<file path="src/rtl/ex_pkg.sv">
// Shared types and constants for the execute stage: ALU op codes, opcode/funct
// values, skid-buffer state and the stored entry. EX_OVF_EN adds the ovf field.
package ex_pkg;

    // Widest tag the entry struct can carry; ex_stage zero-extends into it.
    localparam int TAG_MAX_W = 16;

    localparam logic [2:0] ALU_AND = 3'b000;
    localparam logic [2:0] ALU_OR  = 3'b001;
    localparam logic [2:0] ALU_ADD = 3'b010;
    localparam logic [2:0] ALU_SUB = 3'b110;
    localparam logic [2:0] ALU_SLT = 3'b111;

    localparam logic [5:0] OP_RTYPE = 6'h00;
    localparam logic [5:0] OP_BEQ   = 6'h04;
    localparam logic [5:0] OP_ADDI  = 6'h08;
    localparam logic [5:0] OP_ANDI  = 6'h0C;
    localparam logic [5:0] OP_ORI   = 6'h0D;
    localparam logic [5:0] OP_LW    = 6'h23;
    localparam logic [5:0] OP_SW    = 6'h2B;

    localparam logic [5:0] FN_ADD = 6'h20;
    localparam logic [5:0] FN_SUB = 6'h22;
    localparam logic [5:0] FN_AND = 6'h24;
    localparam logic [5:0] FN_OR  = 6'h25;
    localparam logic [5:0] FN_SLT = 6'h2A;

    typedef enum logic [1:0] {SKID_EMPTY, SKID_ONE, SKID_FULL} skid_state_e;

    typedef enum logic [1:0] {B_RT, B_SEXT, B_ZEXT} bsel_e;

    typedef struct packed {
        logic [31:0]          result;
        logic                 zero;
        logic                 taken;
        logic [31:0]          target;
        logic [31:0]          store;
        logic                 illegal;
        logic [TAG_MAX_W-1:0] tag;
`ifdef EX_OVF_EN
        logic                 ovf;
`endif
    } entry_t;

    typedef struct packed {
        logic [31:0] y;
        logic        ovf;
    } alu_out_t;

    // op[2] inverts b and injects the carry, so sub/slt share the adder with add.
    function automatic alu_out_t alu(input logic [2:0] op,
                                     input logic signed [31:0] a,
                                     input logic signed [31:0] b);
        alu_out_t    r;
        logic [31:0] b_eff;
        logic [31:0] sum;
        logic        lt;
        b_eff = op[2] ? ~b : b;
        sum   = a + b_eff + {31'b0, op[2]};
        lt    = (a[31] ^ b[31]) ? a[31] : sum[31];
        r     = '0;
        unique case (op[1:0])
            2'b00: r.y = a & b;
            2'b01: r.y = a | b;
            2'b10: r.y = sum;
            default: r.y = {31'b0, lt};
        endcase
        r.ovf = (op[1:0] == 2'b10) && (a[31] == b_eff[31]) && (sum[31] != a[31]);
        return r;
    endfunction

endpackage

</file>
<file path="src/rtl/ex_decode.sv">
// Combinational decode of opcode/funct into ALU op, second-operand select,
// branch flag and illegal-instruction flag.
module ex_decode
    import ex_pkg::*;
(
    input  logic [5:0] opcode,
    input  logic [5:0] funct,
    output logic [2:0] alu_op,
    output bsel_e      b_sel,
    output logic       is_beq,
    output logic       illegal
);

    always_comb begin
        alu_op  = ALU_ADD;
        b_sel   = B_RT;
        is_beq  = 1'b0;
        illegal = 1'b0;
        unique case (opcode)
            OP_RTYPE: begin
                unique case (funct)
                    FN_ADD:  alu_op = ALU_ADD;
                    FN_SUB:  alu_op = ALU_SUB;
                    FN_AND:  alu_op = ALU_AND;
                    FN_OR:   alu_op = ALU_OR;
                    FN_SLT:  alu_op = ALU_SLT;
                    default: illegal = 1'b1;
                endcase
            end
            OP_ADDI, OP_LW, OP_SW: begin
                alu_op = ALU_ADD;
                b_sel  = B_SEXT;
            end
            OP_ANDI: begin
                alu_op = ALU_AND;
                b_sel  = B_ZEXT;
            end
            OP_ORI: begin
                alu_op = ALU_OR;
                b_sel  = B_ZEXT;
            end
            OP_BEQ: begin
                alu_op = ALU_SUB;
                is_beq = 1'b1;
            end
            default: illegal = 1'b1;
        endcase
    end

endmodule

</file>
<file path="src/rtl/ex_stage.sv">
// Execute stage: decode, ALU and branch target feeding a two-entry skid buffer.
// Define EX_OVF_EN to add the out_ovf port and per-entry overflow storage.
module ex_stage
    import ex_pkg::*;
#(
    parameter int TAG_W = 4
) (
    input  logic             clk,
    input  logic             reset,
    input  logic             in_valid,
    output logic             in_ready,
    input  logic [5:0]       in_opcode,
    input  logic [5:0]       in_funct,
    input  logic [31:0]      in_rs,
    input  logic [31:0]      in_rt,
    input  logic [15:0]      in_imm,
    input  logic [31:0]      in_pc,
    input  logic [TAG_W-1:0] in_tag,
    output logic             out_valid,
    input  logic             out_ready,
    output logic [31:0]      out_result,
    output logic             out_zero,
    output logic             out_taken,
    output logic [31:0]      out_target,
    output logic [31:0]      out_store,
    output logic             out_illegal,
    output logic [TAG_W-1:0] out_tag
`ifdef EX_OVF_EN
    ,
    output logic             out_ovf
`endif
);

    // Stage p0: decode, operand select, ALU and branch target (combinational)
    logic [2:0]         alu_op_p0;
    bsel_e              b_sel_p0;
    logic               is_beq_p0;
    logic               illegal_p0;
    logic signed [31:0] a_p0;
    logic signed [31:0] b_p0;
    alu_out_t           alu_p0;
    entry_t             new_p0;

    ex_decode u_decode (
        .opcode  (in_opcode),
        .funct   (in_funct),
        .alu_op  (alu_op_p0),
        .b_sel   (b_sel_p0),
        .is_beq  (is_beq_p0),
        .illegal (illegal_p0)
    );

    always_comb begin
        a_p0 = in_rs;
        unique case (b_sel_p0)
            B_SEXT:  b_p0 = {{16{in_imm[15]}}, in_imm};
            B_ZEXT:  b_p0 = {16'b0, in_imm};
            default: b_p0 = in_rt;
        endcase
        alu_p0 = alu(alu_op_p0, a_p0, b_p0);
    end

    always_comb begin
        new_p0         = '0;
        new_p0.illegal = illegal_p0;
        new_p0.result  = illegal_p0 ? 32'b0 : alu_p0.y;
        new_p0.zero    = illegal_p0 | (alu_p0.y == 32'b0);
        new_p0.taken   = is_beq_p0 & ~illegal_p0 & (alu_p0.y == 32'b0);
        new_p0.target  = in_pc + 32'd4 + {{14{in_imm[15]}}, in_imm, 2'b00};
        new_p0.store   = in_rt;
        new_p0.tag     = TAG_MAX_W'(in_tag);
`ifdef EX_OVF_EN
        new_p0.ovf     = alu_p0.ovf & ~illegal_p0;
`endif
    end

    // Stage p1: two-entry skid buffer (head drives out_*, skid holds the second)
    skid_state_e state;
    skid_state_e state_nx;
    entry_t      head_p1;
    entry_t      skid_p1;
    entry_t      head_out;
    logic        accept;
    logic        drain;
    logic        load_head_new;
    logic        load_head_skid;
    logic        load_skid;

    assign in_ready  = (state != SKID_FULL);
    assign out_valid = (state != SKID_EMPTY);
    assign accept    = in_valid & in_ready;
    assign drain     = out_valid & out_ready;

    always_ff @(posedge clk) begin
        if (reset) state <= SKID_EMPTY;
        else       state <= state_nx;
    end

    always_comb begin
        state_nx       = state;
        load_head_new  = 1'b0;
        load_head_skid = 1'b0;
        load_skid      = 1'b0;
        unique case (state)
            SKID_EMPTY: begin
                if (accept) begin
                    state_nx      = SKID_ONE;
                    load_head_new = 1'b1;
                end
            end
            SKID_ONE: begin
                if (accept && drain) begin
                    load_head_new = 1'b1;
                end else if (accept) begin
                    state_nx  = SKID_FULL;
                    load_skid = 1'b1;
                end else if (drain) begin
                    state_nx = SKID_EMPTY;
                end
            end
            SKID_FULL: begin
                if (drain) begin
                    state_nx       = SKID_ONE;
                    load_head_skid = 1'b1;
                end
            end
            default: state_nx = SKID_EMPTY;
        endcase
    end

    // Entry storage is never reset: the state alone decides what is live.
    always_ff @(posedge clk) begin
        if (load_head_new)       head_p1 <= new_p0;
        else if (load_head_skid) head_p1 <= skid_p1;
        if (load_skid)           skid_p1 <= new_p0;
    end

    // Outputs read as zero whenever nothing is held, including right after reset.
    assign head_out    = out_valid ? head_p1 : '0;
    assign out_result  = head_out.result;
    assign out_zero    = head_out.zero;
    assign out_taken   = head_out.taken;
    assign out_target  = head_out.target;
    assign out_store   = head_out.store;
    assign out_illegal = head_out.illegal;
    assign out_tag     = head_out.tag[TAG_W-1:0];

    logic lint_unused;
`ifdef EX_OVF_EN
    assign out_ovf     = head_out.ovf;
    assign lint_unused = ^head_out.tag;
`else
    assign lint_unused = ^{head_out.tag, alu_p0.ovf};
`endif

endmodule

</file>
<file path="config.mk">
export PLATFORM = asap7
export DESIGN_NAME = ex_stage
export DESIGN_NICKNAME = d
export VERILOG_FILES = /design/src/rtl/ex_pkg.sv /design/src/rtl/ex_decode.sv /design/src/rtl/ex_stage.sv
export SDC_FILE = /design/constraint.sdc
export NUM_CORES = 1
export LEC_CHECK = 0
export ABC_AREA = 0
export BUFFER_PORTS_ARGS = -buffer_cell BUFx2_ASAP7_75t_R
export CORE_MARGIN = 2
export CORE_UTILIZATION = 47
export CORNER = TC
export DETAILED_ROUTE_END_ITERATION = 10
export GPL_TIMING_DRIVEN = 1
export HOLD_SLACK_MARGIN = 8.0
export PLACE_DENSITY = 0.66
export SLEW_MARGIN = 0
export SYNTH_ARGS = -nofsm -noshare
export SYNTH_HDL_FRONTEND = slang
export SYNTH_SLANG_ARGS = --single-unit
</file>
<file path="constraint.sdc">
# times in ps, capacitances in fF
create_clock -name clk -period 2260 [get_ports clk]
set_clock_uncertainty 10 [all_clocks]
set_input_delay 452 -clock clk [delete_from_list [all_inputs] [get_ports clk]]
set_output_delay 452 -clock clk [all_outputs]
set_load 1 [all_outputs]
</file>
# == Word level (Yosys, flattened, before mapping) ==
# Index checks and enable logic that the tools add are counted.
# word_totals
ff_bits,208
output_inout_bits,105
# classes
n_reduce_logical,12
bitwise_logic,10
n_addsub,4
eq_ne,22
muxes,27
# ops
op,n
two-way mux 115 bit,3
one-hot mux 32 bit (3 select lines),1
adder 32 bit,2
two-way mux 32 bit,2
one-hot mux 32 bit (2 select lines),1
== test 6 bit (second input constant),7
adder 32 x 1 -> 32 bit,1
adder 32 x 3 -> 32 bit (second input constant),1
bitwise AND 32 bit,1
zero test 32 bit,1
inverter 32 bit,1
bitwise OR 32 bit,1
one-hot mux 3 bit (4 select lines),2
== test 6 x 4 -> 1 bit (second input constant),3
two-way mux 2 bit,5
two-way mux 1 bit,9
!= test 2 bit (second input constant),4
== test 2 x 1 -> 1 bit (second input constant),3
== test 2 bit (second input constant),3
== test 6 x 3 -> 1 bit (second input constant),1
zero test 6 bit,1
one-hot mux 2 bit (3 select lines),1
OR reduction 6 bit,1
OR reduction 5 bit,1
13 further kinds,19

# == Depth between registers and ports, before layout ==
# Gate-level depths: netlist (run 1).
# depth
word_depth,14
mapped_depth,26

# == By module ==
# Synthesis (run 1) repeated with hierarchy kept, for this count alone.
# hier_totals
hier_cells,1865
area_unflattened_um2,228.352
# by_module_without_submodules
module,area_each_um2,seq_area_each_um2,cells_each,instances
ex_stage,225.421,60.653,1835,1
ex_decode,2.931,0.000,30,1

# == Worst setup path before layout (run 1) ==
# OpenSTA, ideal clock, no wires.
# synth_path
kind,input port to flip-flop
start,input in_opcode[0]
end,register skid_p1[81] (netlist bit)
t_arrival_ps,1386.3
setup_ps,20.4
required_time_ps,2229.6
setup_slack_ps,843.2
cell_stages,26
path_cell_list,BUFx3 > OR5x1 > BUFx3 > AOI21x1 > BUFx2 > BUFx2 > BUFx2 > BUFx2 > BUFx2 > BUFx2 > XNOR2x2 > FAx1 > INVx1 > OR4x1 > AND5x1 > OR3x1 > OA211x2 > OR5x1 > AND4x1 > OR4x1 > OR5x1 > AOI221x1 > AND5x1 > AND5x1 > AND4x1 > AO32x2
# synth_via
elab_chain_len,13
word_cells_on_any_way,33
# synth_lines
element,line_no,source
"start, declared",ex_stage.sv:12,"input logic [5:0] in_opcode,"
== test 6 x 4 -> 1 bit / == test 6 bit (equally long branches),ex_decode.sv:19,unique case (opcode)
OR reduction 3 bit / OR reduction 2 bit (equally long branches),-,
one-hot mux 2 bit (2 select lines),ex_decode.sv:19,
== test 2 bit / == test 2 x 1 -> 1 bit (equally long branches),ex_stage.sv:55,unique case (b_sel_p0)
one-hot mux 32 bit (2 select lines),ex_stage.sv:55,
inverter 32 bit,ex_pkg.sv:58,b_eff = op[2] ? ~b : b;
two-way mux 32 bit,ex_pkg.sv:58,
adder 32 bit,ex_pkg.sv:59,"sum = a + b_eff + {31'b0, op[2]};"
adder 32 x 1 -> 32 bit,ex_pkg.sv:59,
two-way mux 1 bit,ex_pkg.sv:60,lt = (a[31] ^ b[31]) ? a[31] : sum[31];
one-hot mux 32 bit (3 select lines),ex_pkg.sv:62,unique case (op[1:0])
zero test 32 bit,ex_stage.sv:68,new_p0.taken = is_beq_p0 & ~illegal_p0 & (alu_p0.y == 32'b0);
bitwise AND 1 bit (*),ex_stage.sv:68,
"end signal, assigned",ex_stage.sv:135,if (load_skid) skid_p1 <= new_p0;
"end, declared",ex_stage.sv:81,entry_t skid_p1;
# Every way passes the cells marked *; elsewhere a longest branch is shown, timed or not.
# A chain may end at the register's enable or synchronous reset.

# == Worst setup path after layout (run 1) ==
# layout_path
start,input in_opcode[4]
end,register skid_p1[81] (netlist bit)
# Same word-level chain as after synthesis.

==> summary.txt, run 1 <==
Status - finished clean
Largest net degree at the start of global routing - 90
Clock latency on the worst-skew pair - 83 ps
Worst rel slew slack - 8.06%
Max_cap viols - 0
Worst Hold Path EP - skid_p1[114]
Commonest non-fill, non-tap cells in the layout - AO21x1 (281), BUFx2 (238), INVx1 (228), NAND2x1 (212), DFFHQNx1 (208)
GRT Overall Usage - 11.2%
Initial Util - 47.7%
Sink Count - 208
Post-CTS Setup Bufs - 0
Worst Path Max Fanout - 36
Depth of the CTS H-tree - 1
Setup violators final - 0
CP Data Required Time - 2318 ps
Worst R2R Start - state[0]
Peak VDD IR - 590 uV
Commonest non-fill, non-tap cell in the layout - AO21x1
Detailed-route via count - 22900
CP top delay family - simple AND/OR/NAND/NOR gates
Crit share post-route - 58.8%
Worst Hold Class - flip-flop to flip-flop
Layout cell share with drive strength beyond 1 - 36.1%
Flop pwr share - 39.3%
Critical Path Sink Type - flip-flop
Ant. Diodes - 0
Worst hold path stage count - 1
Chip height - 28.3 um
Vias per cell - 8.55
Min Hold Slack - 41.8 ps
Yosys warnings - 1
Synthesized area - 278 sq um
Worst reg2reg endpoint - head_p1[51]
P_leak - 242 nW
Reg2Reg Setup Slack - 1783 ps
Crit start category - input port
Hold_buf cts - 0
DP HPWL - 6.00 mm
Final hold vios - 0
Reg2Reg Depth - 6
Slowest cell on crit path - INVx1
Nets - 2625
Setup_tns - 0 ps
Pwr/cell area - 1360 mW/mm^2
Post-Synthesis Cells - 2393
Internal power - 0.269 mW
Non-Filler Instances - 2675
DR WL/cell - 2.94 um
CP arrival - 1388 ps
Row count - 89
Cells after DPL - 2650
DIE AREA - 801 sq um
Grt ovf - 0
Clk buf depth - 3
Minimum period implied by the final worst setup slack - 1330 ps
Util after Layout - 50.5%
Vias in the first global route - 19800
Die X - 28.3 um
Flops & latches, synth - 208
Worst-path clk slew - 17 ps
Hold wc startpoint - skid_p1[114]
CTS tree - built
Ports - 237
DRC - 0
Worst setup path class - input port to flip-flop
Syn Area/Cell - 0.116 sq um
P_sw - 0.130 mW
Unrepaired setup endpoints after global routing - no
CTS Buf Count - 14
Slew Viols, Final - 0
Initial drt markers - 655
Combinational power share - 37.8%
Root Driver - BUFx8
Input/output buffers - 236
Max Freq - 752 MHz
CP peak stage delay - 68 ps
Sw Ratio - 32.6%
Crit path buf inv count - 4
RePlAce Congestion - 0.620
Post-route antenna net violation count - 0
Core footprint - 583 sq um
Syn-to-layout area delta - 6.04%
Total of cells resized after clock tree synthesis - 0
Global-route wire length before repair - 11.5 mm
Yosys cell types - 41
CP cell instances - BUFx2 > INVx1 > AND4x1 > BUFx3 > AO211x2 > NAND2x1 > XNOR2x2 > FAx1 > INVx1 > OR4x1 > AND5x1 > OR3x1 > OA211x2 > OR5x1 > AND4x1 > OR4x1 > OR5x1 > AOI221x1 > AND5x1 > AND5x1 > AND4x1 > AO32x2
Worst slew pin tran - 294 ps
Clock power share - 22.9%
Initial DRT Pass Iterations - 4
Syn Nets - 2529
Routed WL - 7.87 mm
Post-synthesis sequential area ratio - 21.8%
==> power groups by stage <==
| stage | clock [mW] | combinational (mW) | sequential [mW] |
|---|---|---|---|
| 2_1_floorplan | 0 | 0.126 | 0.159 |
| 3_3_place_gp | 0 | 0.148 | 0.161 |
| 3_5_place_dp | 0 | 0.150 | 0.161 |
| 4_1_cts | 0.0916 | 0.150 | 0.157 |
| 5_1_grt | 0.0952 | 0.158 | 0.158 |
| 6_report | 0.0914 | 0.151 | 0.157 |
==> metal layers <==
layer  vias up  track usage [%]  wire length [um]
M3        1611             21.5              3550
M1        8566                -                 -
M5           2             2.60               330
M7           -                0                 0
M4         214             4.66              1060
M6           0                0                 0
M2       12500             26.2              2930
==> cell families (layout without fill, tap and decap cells) <==
group           count (synthesis)  in the layout  share of synthesized area [%]
flops                         208            208                           21.8
xor+xnor                      113            113                           6.53
simple gates                  851            851                           27.8
compound gates                752            752                           32.3
buf+inv                       404            508                           8.34
fa+ha+maj                      65             65                           3.18
==> per-stage QoR <==
stage	setup slack [ps]	cell area (sq um)	total power [mW]
after floorplan	843	278	0.285
after global placement	875	289	0.309
after detailed placement	859	289	0.311
after CTS	950	294	0.399
after global routing	924	294	0.411
final	930	294	0.399
==> Yosys cell counts, drive strengths merged <==
cell type	n	share of area (%)
AND2	162	5.1
AND3	77	2.4
AND4	45	1.7
AND5	16	0.67
AO21	282	8.9
AO211	52	4.4
AO22	21	0.99
AO221	32	1.7
AO31	3	0.25
AO32	35	1.5
AO33	2	0.11
AOI21	52	2.2
AOI211	13	0.82
AOI22	12	0.63
AOI221	14	1.0
BUF	176	4.7
DFFHQN	208	22
FA	4	0.29
INV	228	3.6
MAJ	61	2.9
NAND2	212	6.7
NAND3	6	0.35
NOR2	202	6.4
NOR3	8	0.46
OA21	59	2.2
OA211	125	5.3
OA22	9	0.47
OA221	3	0.25
OA222	1	0.063
OA31	1	0.079
OAI21	27	1.1
OAI22	9	0.47
OR2	29	0.91
OR3	60	1.9
OR4	25	0.92
OR5	9	0.38
XNOR2	90	5.2
XOR2	23	1.3
==> area by class of cell <==
cell class / instances / area, sq um
clock buffers: 21 / 5.34
fillers: 3026 / 288
repair buffers: 256 / 19.1
inverters: 228 / 9.97
well taps: 178 / 5.19
clock inverters: 3 / 0.277
flip-flops and latches: 208 / 60.7
multi-input cells: 1781 / 194
==> sequential cells by signal (all words and copies together), names as in the netlist <==
| signal | cells |
|---|---|
| state | 2 |
| head_p1 | 103 |
| skid_p1 | 103 |
==> worst max-delay path by stage <==
stage | startpoint | end | slack (ps) | cells past startpoint
3_5_place_dp | in_opcode[4] | skid_p1[81] | 859 | 22
2_1_floorplan | in_opcode[0] | skid_p1[81] | 843 | 26
5_1_grt | in_opcode[4] | skid_p1[81] | 924 | 22
3_3_place_gp | in_opcode[4] | skid_p1[81] | 875 | 22
4_1_cts | in_opcode[4] | skid_p1[81] | 950 | 22
6_report | in_opcode[4] | skid_p1[81] | 930 | 22
Power figures use the tool's default switching activity.
==> run 2, diff against run 1 <==
- PLACE_DENSITY: 0.66 -> 0.68
- clock period: 2260 -> 1090 ps (I/O delays scaled with it)
==> run 2 against run 1 <==
Core utilization rose by 0.16 points. Final cell count grew 0.30%. Flip-flop and latch count did not move. First-iteration DRC count up 6.6%. Largest cell class unchanged.
==> summary.txt, run 2 (synthesized netlist as in run 1, its figures left out) <==
Reg2Reg Setup Slack - 637 ps
Leading registers by flop count - head_p1 x103, skid_p1 x103, state x2
Hold_buf cts - 0
CP top delay family - simple AND/OR/NAND/NOR gates
P_leak - 244 nW
CTS tree - built
Max_cap viols - 0
Die X - 28.3 um
Unrepaired setup endpoints after global routing - no
DR WL/cell - 2.92 um
Setup_tns - 0 ps
CP cell instances - BUFx2 > BUFx3 > NOR2x1 > AO211x2 > NAND2x1 > XNOR2x2 > FAx1 > INVx1 > OR4x1 > AND5x1 > OR3x1 > OA211x2 > OR5x1 > AND4x1 > OR4x1 > OR5x1 > AOI221x1 > AND5x1 > AND5x1 > AND4x1 > AO32x2
DIE AREA - 801 sq um
Cell mode on critical path - AND5x1
Depth of the CTS H-tree - 1
Worst Hold Class - flip-flop to flip-flop
Final hold vios - 0
Worst setup path class - input port to flip-flop
DP Worst Slack - 41.2 ps
Vias per cell - 8.51
Cell Area, Placed - 289 sq um
Crit share post-route - 89.0%
Layout cell share with drive strength beyond 1 - 36.3%
Worst-path clk slew - 15 ps
DP HPWL - 6.03 mm
Initial Util - 47.7%
Minimum period implied by the final worst setup slack - 970 ps
Input/output buffers - 236
Util after Layout - 50.7%
Cells after DPL - 2659
Chip height - 28.3 um
Worst rel slew slack - 1.19%
Sink Count - 208
Clock latency on the worst-skew pair - 84 ps
Global-route wire length before repair - 11.5 mm
Fill count - 2986
Post-route antenna net violation count - 0
GRT Overall Usage - 11.2%
Initial drt markers - 698
Non-Filler Instances - 2683
Setup ws final - 120 ps
Clk buf depth - 3
CP peak stage delay - 55 ps
Commonest non-fill, non-tap cell in the layout - AO21x1
Slew Viols, Final - 0
Nets - 2633
Ant. Diodes - 0
Commonest non-fill, non-tap cells in the layout - AO21x1 (281), BUFx2 (237), INVx1 (228), NAND2x1 (212), DFFHQNx1 (208)
Routed WL - 7.84 mm
Post-CTS Setup Bufs - 0
Syn-to-layout area delta - 6.37%
Root Driver - BUFx8
Detailed-route via count - 22800
RePlAce Congestion - 0.606
CP arrival - 1024 ps
DRC - 0
CTS Buf Count - 14
Largest net degree at the start of global routing - 81
Worst Path Max Fanout - 30
Slowest cell on crit path - OR5x1
Total of cells resized after clock tree synthesis - 0
Initial DRT Pass Iterations - 4
Peak VDD IR - 1290 uV
Status - finished clean
Row count - 89
Crit start category - input port
Worst slew pin tran - 316 ps
Pwr/cell area - 2830 mW/mm^2
Grt ovf - 0
Crit path buf inv count - 3
Max Freq - 1030 MHz
CP Data Required Time - 1145 ps
Ports - 237
Setup violators final - 0
Critical Path Sink Type - flip-flop
Vias in the first global route - 20000
Core footprint - 583 sq um
Post-route design area - 295 sq um
[run 2: final timing paths]
check / endpoint / cells past startpoint / start
max: skid_p1[81] / 21 / in_opcode[4]
min: skid_p1[53] / 1 / skid_p1[53]
max reg2reg: head_p1[97] / 6 / state[0]
min reg2reg: skid_p1[53] / 1 / skid_p1[53]
[run 2: layout make-up]
| type | instances | area (sq um) | share of cell area [%] |
|---|---|---|---|
| Multi-Input combinational cell | 1781 | 194 | 65.6 |
| Sequential cell | 208 | 60.7 | 20.5 |
| Timing Repair Buffer | 264 | 19.8 | 6.69 |
| Inverter | 228 | 9.97 | 3.38 |
| Clock buffer | 22 | 5.64 | 1.91 |
| Tap cell | 178 | 5.19 | 1.76 |
| Clock inverter | 2 | 0.248 | 0.0839 |
[run 2: power breakdown]
group	internal [mW]	leakage, nW	switching (mW)	total [mW]
logic	0.156	188	0.158	0.314
registers	0.299	47.1	0.0268	0.326
clock network	0.109	9.00	0.0862	0.195
[run 2: metal layers]
| layer | vias to the layer above | track usage (%) | wire [um] |
|---|---|---|---|
| M7 | - | 0 | 0 |
| M1 | 8582 | - | - |
| M5 | 4 | 2.49 | 321 |
| M2 | 12400 | 25.8 | 2820 |
| M6 | 0 | 0 | 5 |
| M4 | 190 | 4.63 | 1120 |
| M3 | 1642 | 21.7 | 3570 |
[run 2: through the flow]
step	power [mW]	hold slack (ps)
global route	0.859	43.9
floorplan	0.592	40.1
finish	0.834	42.2
detailed placement	0.645	42.2
CTS	0.836	42.2
global placement	0.641	41.3
==> run 3, diff against run 2 <==
- CORE_UTILIZATION: 47 -> 55
- PLACE_DENSITY: 0.68 -> 0.78
==> run 3 against run 2 <==
The run now ends with slew limit unresolved. Flip-flop and latch count unchanged. First-iteration DRC count decreased by 1.3%. Final cell count decreased by 0.56%. Cell area decreased by 0.24%. Die area decreased by 13%. Core utilization increased by 8.7 points. Hold slack got worse by 0.20 ps. Sequential share of layout area about the same. Critical path depth unchanged. Power decreased by 1.9%. Register-to-register slack got worse by 22 ps. Largest cell class unchanged.
==> summary.txt, run 3 (synthesized netlist as in run 1, its figures left out) <==
Flop pwr share - 39.8%
CP cell instances - BUFx2 > NOR2x1 > AO32x1 > AO211x2 > NAND2x1 > XNOR2x2 > FAx1 > INVx1 > OR4x1 > AND5x1 > OR3x1 > OA211x2 > OR5x1 > AND4x1 > OR4x1 > OR5x1 > AOI221x1 > AND5x1 > AND5x1 > AND4x1 > AO32x2
Largest net degree at the start of global routing - 112
Input/output buffers - 236
DRC - 0
Worst R2R Start - state[1]
Cells after DPL - 2645
CP arrival - 1013 ps
Worst-path clk slew - 16 ps
Root Driver - BUFx8
DR WL/cell - 2.87 um
Worst reg2reg endpoint - skid_p1[27]
Total of cells resized after clock tree synthesis - 0
CP Data Required Time - 1145 ps
Global-route wire length before repair - 11.3 mm
Setup ws final - 131 ps
Crit share post-route - 87.9%
GRT Max-Usage Layer - M2
Worst setup path class - input port to flip-flop
Crit start category - input port
Detailed-route via count - 23200
Leading registers by flop count - head_p1 x103, skid_p1 x103, state x2
DIE AREA - 701 sq um
Failing checks - slew limit
Clk buf depth - 3
Routed WL - 7.66 mm
Initial drt markers - 689
Cell mode on critical path - AND5x1
Reg2Reg Setup Slack - 615 ps
Combinational power share - 38.3%
Worst slew pin tran - 324 ps
Initial DRT Pass Iterations - 4
Clock latency on the worst-skew pair - 83 ps
Worst Hold Class - flip-flop to flip-flop
CP peak stage delay - 56 ps
CTS tree - built
GR Util M3 - 24.9%
Vias per cell - 8.69
M2 GRT Util - 28.2%
Worst rel slew slack - -1.11%
Nets - 2633
CTS Buf Count - 14
Non-Filler Instances - 2668
Syn-to-layout area delta - 6.11%
Commonest non-fill, non-tap cells in the layout - AO21x1 (281), BUFx2 (238), INVx1 (228), NAND2x1 (212), DFFHQNx1 (208)
Pwr/cell area - 2780 mW/mm^2
Clock power share - 21.8%
Row count - 82
DP HPWL - 5.84 mm
Slew Viols, Final - 9
P_sw - 0.269 mW
Initial Util - 56.0%
Post-CTS Setup Bufs - 0
GR Util M4 - 5.14%
Slowest cell on crit path - OR5x1
Reg2Reg Depth - 5
Post-route antenna net violation count - 0
Sink Count - 208
Vias in the first global route - 20000
Peak VDD IR - 1540 uV
Hold wc startpoint - skid_p1[52]
Die X - 26.5 um
DP Worst Slack - 57.8 ps
Ports - 237
Unrepaired setup endpoints after global routing - no
Worst hold path stage count - 1
Core footprint - 496 sq um
Chip height - 26.5 um
Minimum period implied by the final worst setup slack - 959 ps
GRT Overall Usage - 12.5%
Setup violators final - 0
P_leak - 243 nW
Critical Path Sink Type - flip-flop
Depth of the CTS H-tree - 1
Grt ovf - 0
Max_cap viols - 0
Commonest non-fill, non-tap cell in the layout - AO21x1
Sw Ratio - 32.9%
Worst Path Max Fanout - 7
RePlAce Congestion - 0.619
Ant. Diodes - 0
Status - finished, violations left
Max Freq - 1040 MHz
Setup_tns - 0 ps
Internal power - 0.549 mW
Layout cell share with drive strength beyond 1 - 36.3%
Util after Layout - 59.4%
Min Hold Slack - 42.0 ps
Final hold vios - 0
Worst Hold Path EP - skid_p1[52]
Hold_buf cts - 0
run 3: power groups by stage:
stage               sequential, mW  clock, mW  combinational [mW]
floorplan                    0.330          0               0.261
global placement             0.333          0               0.305
detailed placement           0.333          0               0.310
CTS                          0.326      0.180               0.311
global route                 0.328      0.187               0.326
finish                       0.326      0.179               0.314
run 3: how the worst max path moves through the flow:
stage | to | start | slack, ps
6_report | skid_p1[81] | in_opcode[5] | 131
5_1_grt | skid_p1[81] | in_opcode[5] | 125
4_1_cts | skid_p1[81] | in_opcode[5] | 145
3_5_place_dp | skid_p1[81] | in_opcode[5] | 58
3_3_place_gp | skid_p1[81] | in_opcode[2] | 74
2_1_floorplan | skid_p1[81] | in_opcode[0] | 3
run 3: final cells by class:
type	count	area [sq um]
Fill cell	2623	201
Multi-Input combinational cell	1781	194
Sequential cell	208	60.7
Timing Repair Buffer	264	19.9
Inverter	228	9.97
Clock buffer	19	4.84
Tap cell	164	4.78
Clock inverter	4	0.569
run 3: per-stage QoR:
stage | power [mW] | instance area [sq um]
final | 0.818 | 295
after global routing | 0.841 | 295
after CTS | 0.817 | 295
after detailed placement | 0.643 | 289
after global placement | 0.638 | 289
after floorplan | 0.592 | 278
run 3: worst max-delay path, delay by kind of cell:
kind                     cells  cell delay [ps]
AND/OR/NAND/NOR             12              474
AO/OA/AOI/OAI                5              166
buffers and inverters        2               61
adder cells (fa/ha/maj)      1               44
XOR/XNOR                     1               44
run 3: routing by layer:
layer	vias to the layer above	wire, um
M2	12500	2660
M3	1832	3550
M1	8581	-
M6	0	4
M7	-	0
M5	4	293
M4	221	1150
